Note: the PDK is modified. The flow below ran on IHP SG13G2 with a modified .lib file, in which the cells' delays, pin capacitances and power were randomly rescaled. The results are therefore not those of the original IHP SG13G2. The other PDK files (.lef, .gds, wire RC) are unchanged.

**config.mk**
```make
export PLATFORM = ihp-sg13g2
export DESIGN_NAME = ag32gbd_block_fill
export DESIGN_NICKNAME = d
export VERILOG_FILES = /design/src/rtl/ag32gbd_block_fill.sv
export SDC_FILE = /design/constraint.sdc
export NUM_CORES = 2
export LEC_CHECK = 0
export ABC_CLOCK_PERIOD_IN_PS = 3650
export BUFFER_PORTS_ARGS = -buffer_cell sg13g2_buf_4
export CORE_ASPECT_RATIO = 1.2
export CORE_UTILIZATION = 60
export CTS_CLUSTER_DIAMETER = 50
export CTS_CLUSTER_SIZE = 4
export DETAILED_ROUTE_END_ITERATION = 16
export GPL_ROUTABILITY_DRIVEN = 0
export LIB_FILES = /design/modified/sg13g2_stdcell_typ_1p20V_25C.lib
export PLACE_DENSITY = 0.8
export SETUP_SLACK_MARGIN = 0.1
export SLEW_MARGIN = 20
export SYNTH_ARGS = -nofsm -noshare
export SYNTH_HDL_FRONTEND = slang
export SYNTH_SLANG_ARGS = --single-unit
```
**constraint.sdc**
```tcl
create_clock -name sys_clock -period 3.65 [get_ports sys_clock]
set_input_delay 0.73 -clock sys_clock [delete_from_list [all_inputs] [get_ports sys_clock]]
set_output_delay 0.73 -clock sys_clock [all_outputs]
set_load 0.005 [all_outputs]
```
**src/rtl/ag32gbd_block_fill.sv**
```systemverilog
// ag32gbd_block_fill
//   Front end of the SRAM bank0 writer. Packs 2bpp raster pixels (ROW_PIXELS per row) into
//   BLOCK_ROWS-row blocks, four pixels per byte with the leftmost pixel in bits [7:6].
//   Two banks form a ping-pong pair: one fills while the writer reads the other.
//
// Ports
//   sys_clock            clock
//   sys_reset            synchronous active-high reset
//   NewRunReset          synchronous frame-start clear, same effect as sys_reset
//   Pixel_Valid          one pixel accepted per cycle when high
//   Pixel_Value[1:0]     2bpp pixel (3 = darkest)
//   Test_Pattern_Select  selects the test pattern (only with AG32GBD_TEST_PATTERN_EN)
//   Gbd_Writing_Ram      writer busy
//   RequestReadBuffer    read strobe from writer
//   ReadBufferOffset     byte offset in the presented bank ([9:8] must be 0)
//   BufferReadResult     read data, registered, valid the cycle after the strobe
//   BlockBufferDataReady a completed block is presented to the writer
//   Frame_Done           1-cycle pulse when the last block of a frame is presented
//   Block_Overflow       sticky: a completed block was dropped
//
// Configuration
//   AG32GBD_TEST_PATTERN_EN: when defined and Test_Pattern_Select=1, the packed pixel is x[4:3]
//   (8-pixel-wide vertical bars). When undefined, Test_Pattern_Select is ignored.
module ag32gbd_block_fill #(
    parameter int unsigned ROW_PIXELS       = 128,
    parameter int unsigned BLOCK_ROWS       = 8,
    parameter int unsigned BLOCKS_PER_FRAME = 16
) (
    input  logic       sys_clock,
    input  logic       sys_reset,
    input  logic       NewRunReset,
    input  logic       Pixel_Valid,
    input  logic [1:0] Pixel_Value,
    input  logic       Test_Pattern_Select,
    input  logic       Gbd_Writing_Ram,
    input  logic       RequestReadBuffer,
    input  logic [9:0] ReadBufferOffset,
    output logic [7:0] BufferReadResult,
    output logic       BlockBufferDataReady,
    output logic       Frame_Done,
    output logic       Block_Overflow
);

    localparam int unsigned XW        = $clog2(ROW_PIXELS);
    localparam int unsigned YW        = $clog2(BLOCK_ROWS);
    localparam int unsigned BW        = $clog2(BLOCKS_PER_FRAME);
    localparam int unsigned BankBytes = ROW_PIXELS / 4 * BLOCK_ROWS;
    localparam int unsigned AW        = $clog2(BankBytes);
    localparam int unsigned Depth     = 2 * BankBytes;

    localparam logic [XW-1:0] XLast = XW'(ROW_PIXELS - 1);
    localparam logic [YW-1:0] YLast = YW'(BLOCK_ROWS - 1);
    localparam logic [BW-1:0] BLast = BW'(BLOCKS_PER_FRAME - 1);

    typedef enum logic [2:0] {
        StIdle    = 3'b001,
        StPresent = 3'b010,
        StBusy    = 3'b100
    } state_e;

    state_e        state_q, state_d;
    logic [XW-1:0] x_q, x_d;
    logic [YW-1:0] y_q, y_d;
    logic [BW-1:0] block_q, block_d;
    logic [5:0]    pack_q, pack_d;
    logic          fill_bank_q, fill_bank_d;
    logic          ready_q, ready_d;
    logic          frame_done_q, frame_done_d;
    logic          overflow_q, overflow_d;
    logic [7:0]    rdata_q, rdata_d;

    logic          clear;
    logic [1:0]    pix;
    logic          last_x, last_y, last_block;
    logic          byte_done, block_done, bank_free;
    logic          wr_en;
    logic [AW:0]   wr_addr, rd_addr;
    logic [7:0]    wr_byte;

    logic [7:0]    mem [Depth];

    assign clear = sys_reset | NewRunReset;

`ifdef AG32GBD_TEST_PATTERN_EN
    assign pix = Test_Pattern_Select ? x_q[4:3] : Pixel_Value;
    logic unused_inputs;
    assign unused_inputs = ^ReadBufferOffset[9:AW];
`else
    assign pix = Pixel_Value;
    logic unused_inputs;
    assign unused_inputs = ^{Test_Pattern_Select, ReadBufferOffset[9:AW]};
`endif

    assign last_x     = (x_q == XLast);
    assign last_y     = (y_q == YLast);
    assign last_block = (block_q == BLast);
    assign byte_done  = Pixel_Valid && (x_q[1:0] == 2'd3);
    assign block_done = Pixel_Valid && last_x && last_y;

    // The completing pixel goes straight into the byte; the pack register holds the 3 before it.
    assign wr_byte = {pack_q, pix};
    assign wr_addr = {fill_bank_q, y_q, x_q[XW-1:2]};
    // The presented bank is always the one not being filled, so reads never see a partial block.
    assign rd_addr = {~fill_bank_q, ReadBufferOffset[AW-1:0]};
    assign wr_en   = byte_done & ~clear;

    // Position counters and pixel packing.
    always_comb begin
        x_d     = x_q;
        y_d     = y_q;
        block_d = block_q;
        pack_d  = pack_q;
        if (Pixel_Valid) begin
            pack_d = {pack_q[3:0], pix};
            x_d    = last_x ? '0 : x_q + XW'(1);
            if (last_x) begin
                y_d = last_y ? '0 : y_q + YW'(1);
            end
            if (block_done) begin
                block_d = last_block ? '0 : block_q + BW'(1);
            end
        end
    end

    // Handoff FSM. A release in the same cycle as a completion frees the bank first.
    always_comb begin
        state_d      = state_q;
        ready_d      = ready_q;
        frame_done_d = 1'b0;
        overflow_d   = overflow_q;
        fill_bank_d  = fill_bank_q;
        bank_free    = 1'b0;
        unique case (state_q)
            StIdle: begin
                bank_free = 1'b1;
            end
            StPresent: begin
                if (Gbd_Writing_Ram) begin
                    ready_d = 1'b0;
                    state_d = StBusy;
                end
            end
            StBusy: begin
                if (!Gbd_Writing_Ram) begin
                    bank_free = 1'b1;
                    state_d   = StIdle;
                end
            end
            default: begin
                state_d = StIdle;
            end
        endcase
        if (block_done) begin
            if (bank_free) begin
                fill_bank_d  = ~fill_bank_q;
                ready_d      = 1'b1;
                state_d      = StPresent;
                frame_done_d = last_block;
            end else begin
                // Dropped: the fill bank is reused by the next block.
                overflow_d = 1'b1;
            end
        end
    end

    always_comb begin
        rdata_d = rdata_q;
        if (RequestReadBuffer) begin
            rdata_d = mem[rd_addr];
        end
    end

    always_ff @(posedge sys_clock) begin
        if (clear) begin
            state_q      <= StIdle;
            x_q          <= '0;
            y_q          <= '0;
            block_q      <= '0;
            pack_q       <= '0;
            fill_bank_q  <= 1'b0;
            ready_q      <= 1'b0;
            frame_done_q <= 1'b0;
            overflow_q   <= 1'b0;
            rdata_q      <= '0;
        end else begin
            state_q      <= state_d;
            x_q          <= x_d;
            y_q          <= y_d;
            block_q      <= block_d;
            pack_q       <= pack_d;
            fill_bank_q  <= fill_bank_d;
            ready_q      <= ready_d;
            frame_done_q <= frame_done_d;
            overflow_q   <= overflow_d;
            rdata_q      <= rdata_d;
        end
    end

    always_ff @(posedge sys_clock) begin
        if (wr_en) begin
            mem[wr_addr] <= wr_byte;
        end
    end

    assign BufferReadResult     = rdata_q;
    assign BlockBufferDataReady = ready_q;
    assign Frame_Done           = frame_done_q;
    assign Block_Overflow       = overflow_q;

endmodule

```
**ihp-sg13g2_excerpts/config.mk**
```make
# Some lines of ihp-sg13g2/config.mk
# The design's config.mk overrides what is set with ?=.
export DONT_USE_CELLS += \
sg13g2_lgcp_1 \
sg13g2_sighold \
sg13g2_slgcp_1 \
sg13g2_dfrbp_2
export IO_PLACER_V ?= Metal2
export IO_PLACER_H ?= Metal3
export CORE_MARGIN ?= 17.5
export PLACE_DENSITY ?= 0.65
export MIN_ROUTING_LAYER    ?= Metal2
export MAX_ROUTING_LAYER    ?= Metal5
```
**ihp-sg13g2_excerpts/tech.lef**
```lef
# Some lines of ihp-sg13g2/lef/sg13g2_tech.lef
LAYER Metal2
  TYPE ROUTING ;
  DIRECTION VERTICAL ;
  PITCH 0.48 ;
  WIDTH 0.20 ;
END Metal2
LAYER Metal3
  TYPE ROUTING ;
  DIRECTION HORIZONTAL ;
  PITCH 0.42 ;
  WIDTH 0.20 ;
END Metal3
LAYER Metal4
  TYPE ROUTING ;
  DIRECTION VERTICAL ;
  PITCH 0.48 ;
  WIDTH 0.20 ;
END Metal4
LAYER Metal5
  TYPE ROUTING ;
  DIRECTION HORIZONTAL ;
  PITCH 0.42 ;
  WIDTH 0.20 ;
END Metal5
# Some lines of ihp-sg13g2/lef/sg13g2_stdcell.lef
SITE CoreSite
  CLASS CORE ;
  SIZE 0.48 BY 3.78 ;
END CoreSite
```
**ihp-sg13g2_excerpts/setRC.tcl**
```tcl
# Some lines of ihp-sg13g2/setRC.tcl
# kohm/um and pF/um, for estimates until the routed wires are extracted.
set_layer_rc -layer Metal2 -resistance 2.53519E-03 -capacitance 1.69121E-04
set_layer_rc -layer Metal3 -resistance 1.54329E-03 -capacitance 1.82832E-04
set_layer_rc -layer Metal4 -resistance 6.31424E-04 -capacitance 1.66454E-04
set_layer_rc -layer Metal5 -resistance 6.84051E-04 -capacitance 8.57431E-05
set_wire_rc -signal -resistance 2.07259E-03 -capacitance 1.73072E-04
set_wire_rc -clock -resistance 2.48603E-03 -capacitance 1.44812E-04
```
**ihp-sg13g2_excerpts/modified/cells.lib**
```liberty
/* Modified .lib (not the original IHP SG13G2 values) */
/* Excerpt of the modified library that the flow read. It holds, for a selection of cell families,
   the type with the most total area after synthesis. Some cells of the worst setup path after
   synthesis are included. Some of that path's arcs have their delay table, with only the index
   points near the path's slews and loads. Of an arc's conditions, only those that set its delay on
   the path are kept. The other tables are samples, cut to their first index points. Other cells,
   attributes and tables are omitted. */
/* /design/modified/sg13g2_stdcell_typ_1p20V_25C.lib (modified) */
library (sg13g2_stdcell_typ_1p20V_25C) {
  delay_model : table_lookup;
  capacitive_load_unit (1,pf);
  leakage_power_unit : "1pW";
  time_unit : "1ns";
  voltage_unit : "1V";
  nom_voltage : 1.2;
  power_lut_template (POWER_7x7ds1) {
    variable_1 : input_transition_time;
    variable_2 : total_output_net_capacitance;
  }
  lu_table_template (TIMING_DELAY_7x7ds1) {
    variable_1 : input_net_transition;
    variable_2 : total_output_net_capacitance;
  }
  power_lut_template (passive_POWER_7x1ds1) {
    variable_1 : input_transition_time;
  }
  cell (sg13g2_a21o_1) {
    area : 12.7008;
    pin (X) {
      direction : "output";
      function : "((A1*A2)+B1)";
      max_capacitance : 0.3;
      timing () {
        related_pin : "A1";
        timing_sense : positive_unate;
        timing_type : combinational;
        when : "!B1";
        cell_fall (TIMING_DELAY_7x7ds1) {
          index_1 ("0.0186, 0.0966");
          index_2 ("0.001, 0.0234, 0.039");
          values ( \
            "0.0874297, 0.147887, 0.18181", \
            "0.115818, 0.176919, 0.211009" \
          );
        }
      }
    }
    pin (A1) {
      direction : "input";
      capacitance : 0.00228277;
    }
    pin (A2) {
      direction : "input";
      capacitance : 0.00235817;
    }
    pin (B1) {
      direction : "input";
      capacitance : 0.00221057;
    }
  }
  cell (sg13g2_a22oi_1) {
    area : 10.8486;
    cell_leakage_power : 194.411;
    pin (Y) {
      direction : "output";
      function : "!((A1*A2)+(B1*B2))";
      max_capacitance : 0.3;
    }
    pin (A1) {
      direction : "input";
      capacitance : 0.00260703;
    }
    pin (A2) {
      direction : "input";
      capacitance : 0.00260038;
    }
    pin (B1) {
      direction : "input";
      capacitance : 0.00255181;
    }
    pin (B2) {
      direction : "input";
      capacitance : 0.00253293;
    }
  }
  cell (sg13g2_and2_1) {
    area : 9.072;
    cell_leakage_power : 156.875;
    pin (X) {
      direction : "output";
      function : "(A*B)";
      max_capacitance : 0.3;
    }
    pin (A) {
      direction : "input";
      capacitance : 0.00180522;
    }
    pin (B) {
      direction : "input";
      capacitance : 0.00180065;
    }
  }
  cell (sg13g2_and3_1) {
    area : 12.7008;
    pin (X) {
      direction : "output";
      function : "(A*B*C)";
      max_capacitance : 0.3;
      timing () {
        related_pin : "C";
        timing_sense : positive_unate;
        timing_type : combinational;
        cell_fall (TIMING_DELAY_7x7ds1) {
          index_1 ("0.0186, 0.0966, 0.174");
          index_2 ("0.001, 0.0234, 0.039");
          values ( \
            "0.0490786, 0.0907437, 0.115849", \
            "0.0763946, 0.11857, 0.143772", \
            "0.0949071, 0.138058, 0.163318" \
          );
        }
      }
    }
    pin (A) {
      direction : "input";
      capacitance : 0.00180036;
    }
    pin (B) {
      direction : "input";
      capacitance : 0.00178523;
    }
    pin (C) {
      direction : "input";
      capacitance : 0.00179096;
    }
  }
  cell (sg13g2_buf_4) {
    area : 14.5152;
    pin (X) {
      direction : "output";
      function : "A";
      max_capacitance : 1.2;
      timing () {
        related_pin : "A";
        timing_sense : positive_unate;
        timing_type : combinational;
        cell_rise (TIMING_DELAY_7x7ds1) {
          index_1 ("0.0186, 0.0966");
          index_2 ("0.001, 0.0936");
          values ( \
            "0.0559815, 0.115713", \
            "0.088924, 0.14959" \
          );
        }
      }
    }
    pin (A) {
      direction : "input";
      capacitance : 0.00303576;
    }
  }
  cell (sg13g2_buf_8) {
    area : 23.5872;
    cell_leakage_power : 886.643;
    pin (X) {
      direction : "output";
      function : "A";
      max_capacitance : 2.4;
      internal_power () {
        related_pin : "A";
        rise_power (POWER_7x7ds1) {
          index_1 ("0.0186, 0.0966, 0.174");
          index_2 ("0.001, 0.1872, 0.312");
          values ( \
            "0.0276795, 0.0308452, 0.0310053", \
            "0.0271343, 0.0293248, 0.0300822", \
            "0.027475, 0.0288663, 0.0290393" \
          );
        }
      }
    }
    pin (A) {
      direction : "input";
      capacitance : 0.00702394;
    }
  }
  cell (sg13g2_dfrbpq_1) {
    area : 48.9888;
    cell_leakage_power : 1005.72;
    pin (Q) {
      direction : "output";
      function : "IQ";
      max_capacitance : 0.3;
      timing () {
        related_pin : "CLK";
        timing_sense : non_unate;
        timing_type : rising_edge;
        cell_rise (TIMING_DELAY_7x7ds1) {
          index_1 ("0.0186, 0.0966");
          index_2 ("0.001, 0.0234, 0.039");
          values ( \
            "0.121923, 0.172814, 0.2066", \
            "0.151229, 0.202568, 0.236445" \
          );
        }
      }
    }
    pin (CLK) {
      direction : "input";
      capacitance : 0.00216035;
      internal_power () {
        rise_power (passive_POWER_7x1ds1) {
          index_1 ("0.0186, 0.0966, 0.174");
          values ( \
            "0.0082851, 0.00799537, 0.00801517" \
          );
        }
      }
    }
    pin (D) {
      direction : "input";
      capacitance : 0.0011073;
    }
    pin (RESET_B) {
      direction : "input";
      capacitance : 0.00396759;
    }
    ff (IQ,IQN) {
      clear : "RESET_B'";
      clocked_on : "CLK";
      next_state : "D";
    }
  }
  cell (sg13g2_inv_1) {
    area : 5.4432;
    cell_leakage_power : 88.2045;
    pin (Y) {
      direction : "output";
      function : "!(A)";
      max_capacitance : 0.3;
      timing () {
        related_pin : "A";
        timing_sense : negative_unate;
        timing_type : combinational;
        cell_rise (TIMING_DELAY_7x7ds1) {
          index_1 ("0.0186, 0.0966, 0.174");
          index_2 ("0.001, 0.0234, 0.039");
          values ( \
            "0.0146009, 0.0602768, 0.0909773", \
            "0.0282817, 0.0904391, 0.122363", \
            "0.0351161, 0.114331, 0.149978" \
          );
        }
      }
    }
    pin (A) {
      direction : "input";
      capacitance : 0.0026954;
    }
  }
  cell (sg13g2_mux2_1) {
    area : 18.144;
    cell_leakage_power : 270.973;
    pin (X) {
      direction : "output";
      function : "(!S*A0)+(S*A1)";
      max_capacitance : 0.3;
      internal_power () {
        related_pin : "S";
        rise_power (POWER_7x7ds1) {
          index_1 ("0.0186, 0.0966");
          index_2 ("0.001, 0.0234");
          values ( \
            "0.0058999, 0.00614729", \
            "0.00584053, 0.00607537" \
          );
        }
      }
    }
    pin (A0) {
      direction : "input";
      capacitance : 0.00269713;
    }
    pin (A1) {
      direction : "input";
      capacitance : 0.00279807;
    }
    pin (S) {
      direction : "input";
      capacitance : 0.0048988;
    }
  }
  cell (sg13g2_mux4_1) {
    area : 38.1024;
    pin (X) {
      direction : "output";
      function : "(A0*(!S0*!S1))+(A1*(S0*!S1))+(A2*(!S0*S1))+(A3*(S0*S1))";
      max_capacitance : 0.3;
      timing () {
        related_pin : "S0";
        timing_sense : negative_unate;
        timing_type : combinational;
        when : "(A2 * !A3 * S1)";
        cell_fall (TIMING_DELAY_7x7ds1) {
          index_1 ("0.0186, 0.0966, 0.174");
          index_2 ("0.001, 0.0234");
          values ( \
            "0.122746, 0.173741", \
            "0.14769, 0.198596", \
            "0.163602, 0.214452" \
          );
        }
      }
    }
    pin (A0) {
      direction : "input";
      capacitance : 0.00269893;
    }
    pin (A1) {
      direction : "input";
      capacitance : 0.00267695;
    }
    pin (A2) {
      direction : "input";
      capacitance : 0.00269762;
    }
    pin (A3) {
      direction : "input";
      capacitance : 0.00275753;
    }
    pin (S0) {
      direction : "input";
      capacitance : 0.00800132;
    }
    pin (S1) {
      direction : "input";
      capacitance : 0.00486751;
    }
  }
  cell (sg13g2_nand2_1) {
    area : 7.2576;
    cell_leakage_power : 86.1203;
    pin (Y) {
      direction : "output";
      function : "!(A*B)";
      max_capacitance : 0.3;
    }
    pin (A) {
      direction : "input";
      capacitance : 0.00297251;
    }
    pin (B) {
      direction : "input";
      capacitance : 0.00306746;
    }
  }
  cell (sg13g2_nand4_1) {
    area : 10.8864;
    pin (Y) {
      direction : "output";
      function : "!(A*B*C*D)";
      max_capacitance : 0.3;
      timing () {
        related_pin : "B";
        timing_sense : negative_unate;
        timing_type : combinational;
        cell_fall (TIMING_DELAY_7x7ds1) {
          index_1 ("0.0186, 0.0966");
          index_2 ("0.001, 0.0234, 0.039");
          values ( \
            "0.0619642, 0.216802, 0.323233", \
            "0.0844809, 0.244666, 0.351618" \
          );
        }
      }
    }
    pin (A) {
      direction : "input";
      capacitance : 0.00295716;
    }
    pin (B) {
      direction : "input";
      capacitance : 0.00310065;
    }
    pin (C) {
      direction : "input";
      capacitance : 0.00311994;
    }
    pin (D) {
      direction : "input";
      capacitance : 0.00308932;
    }
  }
  cell (sg13g2_nor2_1) {
    area : 7.2576;
    cell_leakage_power : 89.5574;
    pin (Y) {
      direction : "output";
      function : "!(A+B)";
      max_capacitance : 0.3;
    }
    pin (A) {
      direction : "input";
      capacitance : 0.00249336;
    }
    pin (B) {
      direction : "input";
      capacitance : 0.00239363;
    }
  }
  cell (sg13g2_nor3_1) {
    area : 9.072;
    pin (Y) {
      direction : "output";
      function : "!(A+B+C)";
      max_capacitance : 0.3;
      timing () {
        related_pin : "C";
        timing_sense : negative_unate;
        timing_type : combinational;
        cell_rise (TIMING_DELAY_7x7ds1) {
          index_1 ("0.0186, 0.0966");
          index_2 ("0.001, 0.0234");
          values ( \
            "0.0527712, 0.245667", \
            "0.0767309, 0.273907" \
          );
        }
      }
    }
    pin (A) {
      direction : "input";
      capacitance : 0.002469;
    }
    pin (B) {
      direction : "input";
      capacitance : 0.00247825;
    }
    pin (C) {
      direction : "input";
      capacitance : 0.00237698;
    }
  }
  cell (sg13g2_o21ai_1) {
    area : 9.072;
    cell_leakage_power : 207.69;
    pin (Y) {
      direction : "output";
      function : "!((A1+A2)*B1)";
      max_capacitance : 0.3;
      timing () {
        related_pin : "A1";
        timing_sense : negative_unate;
        timing_type : combinational;
        cell_rise (TIMING_DELAY_7x7ds1) {
          index_1 ("0.0186, 0.0966");
          index_2 ("0.001, 0.0234");
          values ( \
            "0.0494627, 0.165484", \
            "0.0705577, 0.189464" \
          );
        }
      }
    }
    pin (A1) {
      direction : "input";
      capacitance : 0.00300068;
    }
    pin (A2) {
      direction : "input";
      capacitance : 0.00297313;
    }
    pin (B1) {
      direction : "input";
      capacitance : 0.00285657;
    }
  }
  cell (sg13g2_or2_1) {
    area : 9.072;
    cell_leakage_power : 187.279;
    pin (X) {
      direction : "output";
      function : "(A+B)";
      max_capacitance : 0.3;
      timing () {
        related_pin : "A";
        timing_sense : positive_unate;
        timing_type : combinational;
        cell_rise (TIMING_DELAY_7x7ds1) {
          index_1 ("0.0186, 0.0966");
          index_2 ("0.001, 0.0234, 0.039");
          values ( \
            "0.0428387, 0.0929792, 0.125988", \
            "0.0710831, 0.121621, 0.154671" \
          );
        }
      }
    }
    pin (A) {
      direction : "input";
      capacitance : 0.00202437;
    }
    pin (B) {
      direction : "input";
      capacitance : 0.00188364;
    }
  }
  cell (sg13g2_tiehi) {
    area : 7.2576;
    cell_leakage_power : 97.551;
    pin (L_HI) {
      direction : "output";
      function : "1";
    }
  }
  cell (sg13g2_xor2_1) {
    area : 14.5152;
    cell_leakage_power : 206.995;
    pin (X) {
      direction : "output";
      function : "(A^B)";
      max_capacitance : 0.3;
      timing () {
        related_pin : "A";
        timing_sense : non_unate;
        timing_type : combinational;
        cell_rise (TIMING_DELAY_7x7ds1) {
          index_1 ("0.0186, 0.0966");
          index_2 ("0.001, 0.0234, 0.039");
          values ( \
            "0.0610752, 0.198294, 0.292274", \
            "0.0908332, 0.232718, 0.327004" \
          );
        }
      }
    }
    pin (A) {
      direction : "input";
      capacitance : 0.00488348;
    }
    pin (B) {
      direction : "input";
      capacitance : 0.00436527;
    }
  }
}
```
# results with the modified .lib
== Word level (Yosys, flattened, before mapping) ==
Memory sizes are Yosys's and may differ from the RTL's. A register that Yosys moved wholly into a read port is not among the register bits.
Index checks and enable logic that the tools add are counted.

* Flip-flop bits (word level): 27
* Memory bits (writable): 4096
* ROM bits: 0
* Memories kept: 1
* Logic and storage cells: 50
* Bits of input ports: 19
* Output and inout port bits: 11
* Latch bits: 0

* Eq/ne operators: 7
* Shifts and indexed selects: 0
* Reductions and logical operators: 8
* Muxes and demuxes: 16
* Add/subtract/negate cells: 3
* Divide/modulo/power cells: 0
* Multiply operators: 0
* Bitwise operators: 6
* Magnitude comparators: 0

{| class="wikitable"
|+ Memory list
! memory !! words !! width !! read ports !! clocked after memory_dff !! write ports !! RTL line !! text
|-
| mem || 512 || 8 || 1 || 1 || 1 || 80 || <nowiki>logic [7:0] mem [Depth];</nowiki>
|}

{| class="wikitable"
|+ Operator list
! cell !! number
|-
| two-way mux 3 bit || 5
|-
| case mux 3 bit (3 select lines) || 1
|-
| AND reduction 2 bit || 4
|-
| adder 7 x 1 -> 7 bit (second input constant) || 1
|-
| == test 7 bit (second input constant) || 1
|-
| two-way mux 1 bit || 7
|-
| two-way mux 7 bit || 1
|-
| == test 3 bit (second input constant) || 2
|-
| adder 4 x 1 -> 4 bit (second input constant) || 1
|-
| == test 4 bit (second input constant) || 1
|-
| two-way mux 4 bit || 1
|-
| inverter 1 bit || 4
|-
| adder 3 x 1 -> 3 bit (second input constant) || 1
|-
| == test 3 x 1 -> 1 bit (second input constant) || 1
|-
| == test 3 x 2 -> 1 bit (second input constant) || 1
|-
| logical AND 1 bit || 3
|-
| OR reduction 3 bit || 1
|-
| == test 2 bit (second input constant) || 1
|-
| case mux 1 bit (2 select lines) || 1
|-
| AND 1 bit || 1
|-
| bitwise OR 1 bit || 1
|}

== Logic depth before layout (Yosys ltp) ==
* Word-level depth: 5
* Mapped depth: 13
* Mapped depth without buffers: 8

== Worst setup path after synthesis ==
No wires, ideal clock.

* Kind: input port to flip-flop
* From: in ReadBufferOffset[2]
* To: reg rdata_q[5], in the netlist BufferReadResult[5] (read register of mem)
* Buffers on the path: 6
* Slack: 1864 ps
* Required time: 3558 ps
* Arrival time: 1694 ps
* Stages on the path: 12
* Cells stage by stage: buf_16 -> buf_16 -> buf_16 -> buf_16 -> buf_8 -> buf_4 -> mux4_1 -> mux4_1 -> and3_1 -> nor3_1 -> nand4_1 -> a21o_1

{| class="wikitable"
|+ RTL lines
! item !! RTL line !! text
|-
| from (decl) || 37 || <nowiki>input logic [9:0] ReadBufferOffset,</nowiki>
|-
| to (decl) || 70 || <nowiki>logic [7:0] rdata_q, rdata_d;</nowiki>
|}

== Use of the excerpt's cells after synthesis ==
{| class="wikitable"
|+ Cells by type
! library cell !! number !! area (um^2)
|-
| dfrbpq_1 || 4131 || 202372.7
|-
| mux2_1 || 4285 || 77747.0
|-
| mux4_1 || 981 || 37378.5
|-
| buf_8 || 280 || 6604.4
|-
| buf_4 || 413 || 5994.8
|-
| nor2_1 || 445 || 3229.6
|-
| nand2_1 || 438 || 3178.8
|-
| o21ai_1 || 268 || 2431.3
|-
| a22oi_1 || 177 || 1920.2
|-
| nor3_1 || 53 || 480.8
|-
| and2_1 || 49 || 444.5
|-
| nand4_1 || 37 || 402.8
|-
| a21o_1 || 26 || 330.2
|-
| or2_1 || 27 || 244.9
|-
| xor2_1 || 9 || 130.6
|-
| inv_1 || 16 || 87.1
|-
| and3_1 || 5 || 63.5
|-
| tiehi || 1 || 7.3
|-
| other types (24) || 1570 || 14919.8
|-
| total || 13211 || 357969.0
|}

== Cell delays on the worst setup path before layout ==
No wires, ideal clock.

* Kind: input port to flip-flop
* Input arrival: 0.7300 ns

{| class="wikitable"
|+ Arc by arc
! library cell !! arc !! edges !! input slew (ns) !! load capacitance (pF) !! cell delay (ns)
|-
| buf_16 || A->X || rise->rise || 0.0000 || 0.0356 || 0.0425
|-
| buf_16 || A->X || rise->rise || 0.0174 || 0.0854 || 0.0569
|-
| buf_16 || A->X || rise->rise || 0.0276 || 0.0833 || 0.0606
|-
| buf_16 || A->X || rise->rise || 0.0275 || 0.0652 || 0.0577
|-
| buf_8 || A->X || rise->rise || 0.0240 || 0.0685 || 0.0671
|-
| buf_4 || A->X || rise->rise || 0.0373 || 0.0720 || 0.1098
|-
| mux4_1 || S0->X || rise->fall || 0.0685 || 0.0027 || 0.1426
|-
| mux4_1 || A3->X || fall->fall || 0.0238 || 0.0018 || 0.1111
|-
| and3_1 || C->X || fall->fall || 0.0219 || 0.0023 || 0.0527
|-
| nor3_1 || C->Y || fall->rise || 0.0146 || 0.0032 || 0.0705
|-
| nand4_1 || B->Y || rise->fall || 0.0807 || 0.0023 || 0.0890
|-
| a21o_1 || A1->X || fall->fall || 0.0614 || 0.0011 || 0.1033
|}

* Arrival time: 1.6939 ns
* Required time: 3.5578 ns
* Slack: 1.8639 ns

# results with the modified .lib
==> results.cfg <==
[setup_path]
critical_path_required_ns = 3.96
slowest_stage = nor4_1
crit_type = in -> reg
end_kind = flop
critPathMaxFanout = 8
cpPeakStageDelay_ns = 0.65
path_cells = buf_4, buf_1, buf_1, nor2b_2, a221oi_1, nor4_1, a221oi_1, nor4_2, nor2b_1, a21oi_1
crit_path_start_kind = primary input
critPathArrivalTime_ns = 3.32

[grt]
antenna_found_initial = 19
grt_usage_pct = 16.9
grt_pass1_wl_um = 1220000
grt_max_degree = 17
first_global_vias = 130000
overflow = 0

[sta]
hold_viol = 0
worst_slack_ns = 0.639
slew_headroom_pct = 54.3
fin_crit_sh_pct = 82.5
worst_pin_slew_ns = 1.15
tns_ns = 0
slew_viol_final = 0
clock-skew-final_ns = 0.0193
timing.fmax_ghz = 0.332
fin_crit_ns = 3.01
fanout_violations = 5
finalSetupViolCount = 0
rsz0062_at_grt = false

[layout]
drive_gt1_share_pct = 8.55
fill_cells = 20500
synthToLayoutAreaGrowth_pct = 23.8
finalNonFillerCells = 18800
layout.nets = 18700
fin_util_pct = 74.6

[outcome]
violations = max-fanout violations
outcome = finished, violations left

[yosys]
yosys_warnings = 1
synth_largest_area_cell = dfrbpq_1
synthTopCellsByCount = mux2_1 (4285), dfrbpq_1 (4131), mux4_1 (981)
yosysUniqueCellTypes = 42
syn_inst = 13200
ys_ff_latch = 4131
ys.flop_type = dfrbpq_1
synth_area_leaders = dfrbpq_1 (57%), mux2_1 (22%), mux4_1 (10%)
avgSynthCellArea_um2 = 27.1
yosys.area.top_type_share_pct = 56.5
ys_seq_area_share_pct = 56.5
synth.most_common_cell = mux2_1
synth_area_um2 = 358000

[clock_tree]
cts_resized = 0
cts_setup_buffers = 0
cts_buffers = 1362
cts_tree = done
htree_levels = 8
clk_pin_slew_ns = 0.02
clk_latency_ns = 0.41
cts_num_sinks = 4131
cts-root-buf = buf_16
clk_path_buf_depth = 5
hold_buffers = 0

[route]
wl_metal3_um = 372000
top_layer_used = Metal5
first_pass_iters = 5
viasPerCell = 6.81
wl_metal2_um = 424000
wl_per_cell_um = 46.8
routed_wl_um = 879000
drc = 0
drtIter0Drc = 10600
vias = 128000
metal4WireLength_um = 76500
ant_nets = 0

[die]
ios = 30
num_rows = 223
taps = 0
core_um2 = 594000
dieArea_um2 = 652000
die_y_um = 881
initial_utilization_pct = 60.3
die_w_um = 740

[run]
max_cap_violations = 0

[placed_design]
io_buffers = 26
hpwl_um = 630000
dp_cells = 17300
place_ws_ns = 0.276

[power]
p_leak_uw = 21.6
ir_drop_mv = 12.9
pwr_density_cell_nw_per_um2 = 244
total_power_uw = 108000

[worst_hold_path]
hold_class = reg -> reg
metrics by stage:
step | area [um^2] | hold slack (ns)
3_5_place_dp | 379000 | 0.217
2_1_floorplan | 388000 | 0.199
5_1_grt | 443000 | 0.226
6_report | 443000 | 0.221
4_1_cts | 443000 | 0.221
3_3_place_gp | 379000 | 0.205
power by group:
group	internal [uW]	switching (uW)
sequential	46100	13.8
combinational	990	2030
clock	41800	17200
total	88900	19200
cell families (layout without fill, tap and decap cells):
kind of cell	after synthesis	after routing	share of synthesized area, %
mux	5266	5266	32.2
flops	4131	4131	56.5
buf+inv	1654	3065	5.87
simple gates	1481	1481	3.42
compound gates	662	662	1.95
xor+xnor	16	16	0.0649
other cells	1	4141	0.00203
final cells by class:
cell class / count / area (um^2) / area share [%]
clock inverter: 4 / 29.0 / 0.00655
clock buffer: 1410 / 63600 / 14.4
sequential: 4131 / 202000 / 45.7
multi-input combinational: 7425 / 135000 / 30.4
tie: 4131 / 30000 / 6.77
inverter: 20 / 120 / 0.0270
timing repair buffer: 1631 / 12300 / 2.77
antenna: 10 / 54.4 / 0.0123
worst paths after layout:
path | from | end | slack [ns] | depth (start not counted)
max | ReadBufferOffset[3] | BufferReadResult[1] | 0.64 | 10
min | mem[137][7] | mem[137][7] | 0.22 | 1
max reg2reg | fill_bank_q | mem[183][0] | 0.81 | 6
min reg2reg | mem[137][7] | mem[137][7] | 0.22 | 1
cell usage in the layout (no fill, tap or decap), types with 26 or more instances in the layout:
cell         n
mux2_1    4285
dfrbpq_1  4131
tiehi     4131
buf_1     1475
buf_16    1401
mux4_1     981
nor2_1     445
nand2_1    438
o21ai_1    268
nand2b_1   224
a22oi_1    177
buf_2      139
a221oi_1   100
a21oi_1     90
nand3_1     77
nor3_1      52
and2_1      49
nand4_1     37
nor4_1      33
nor2b_1     32
or2_1       27
a21o_1      26
buf_4       26
routing by layer:
layer   vias up  track usage, %
Metal1    59500               -
Metal2    62300            39.2
Metal3     5702            26.2
Metal4      365            3.02
Metal5        -           0.239
worst max-delay path: cells and delay by family:
kind | cells | cell delay [ns]
simple gates | 4 | 1.39
compound gates | 3 | 0.82
buf+inv | 3 | 0.36
registers in the layout, indices dropped and copies added, names as in the netlist:
register	flops
fill_bank_q	1
state_q	3
BufferReadResult	8
pack_q	6
BlockBufferDataReady	1
x_q	7
Block_Overflow	1
Frame_Done	1
block_q	4
y_q	3
mem	4096
Note: power is estimated with default switching activity, not from simulation.
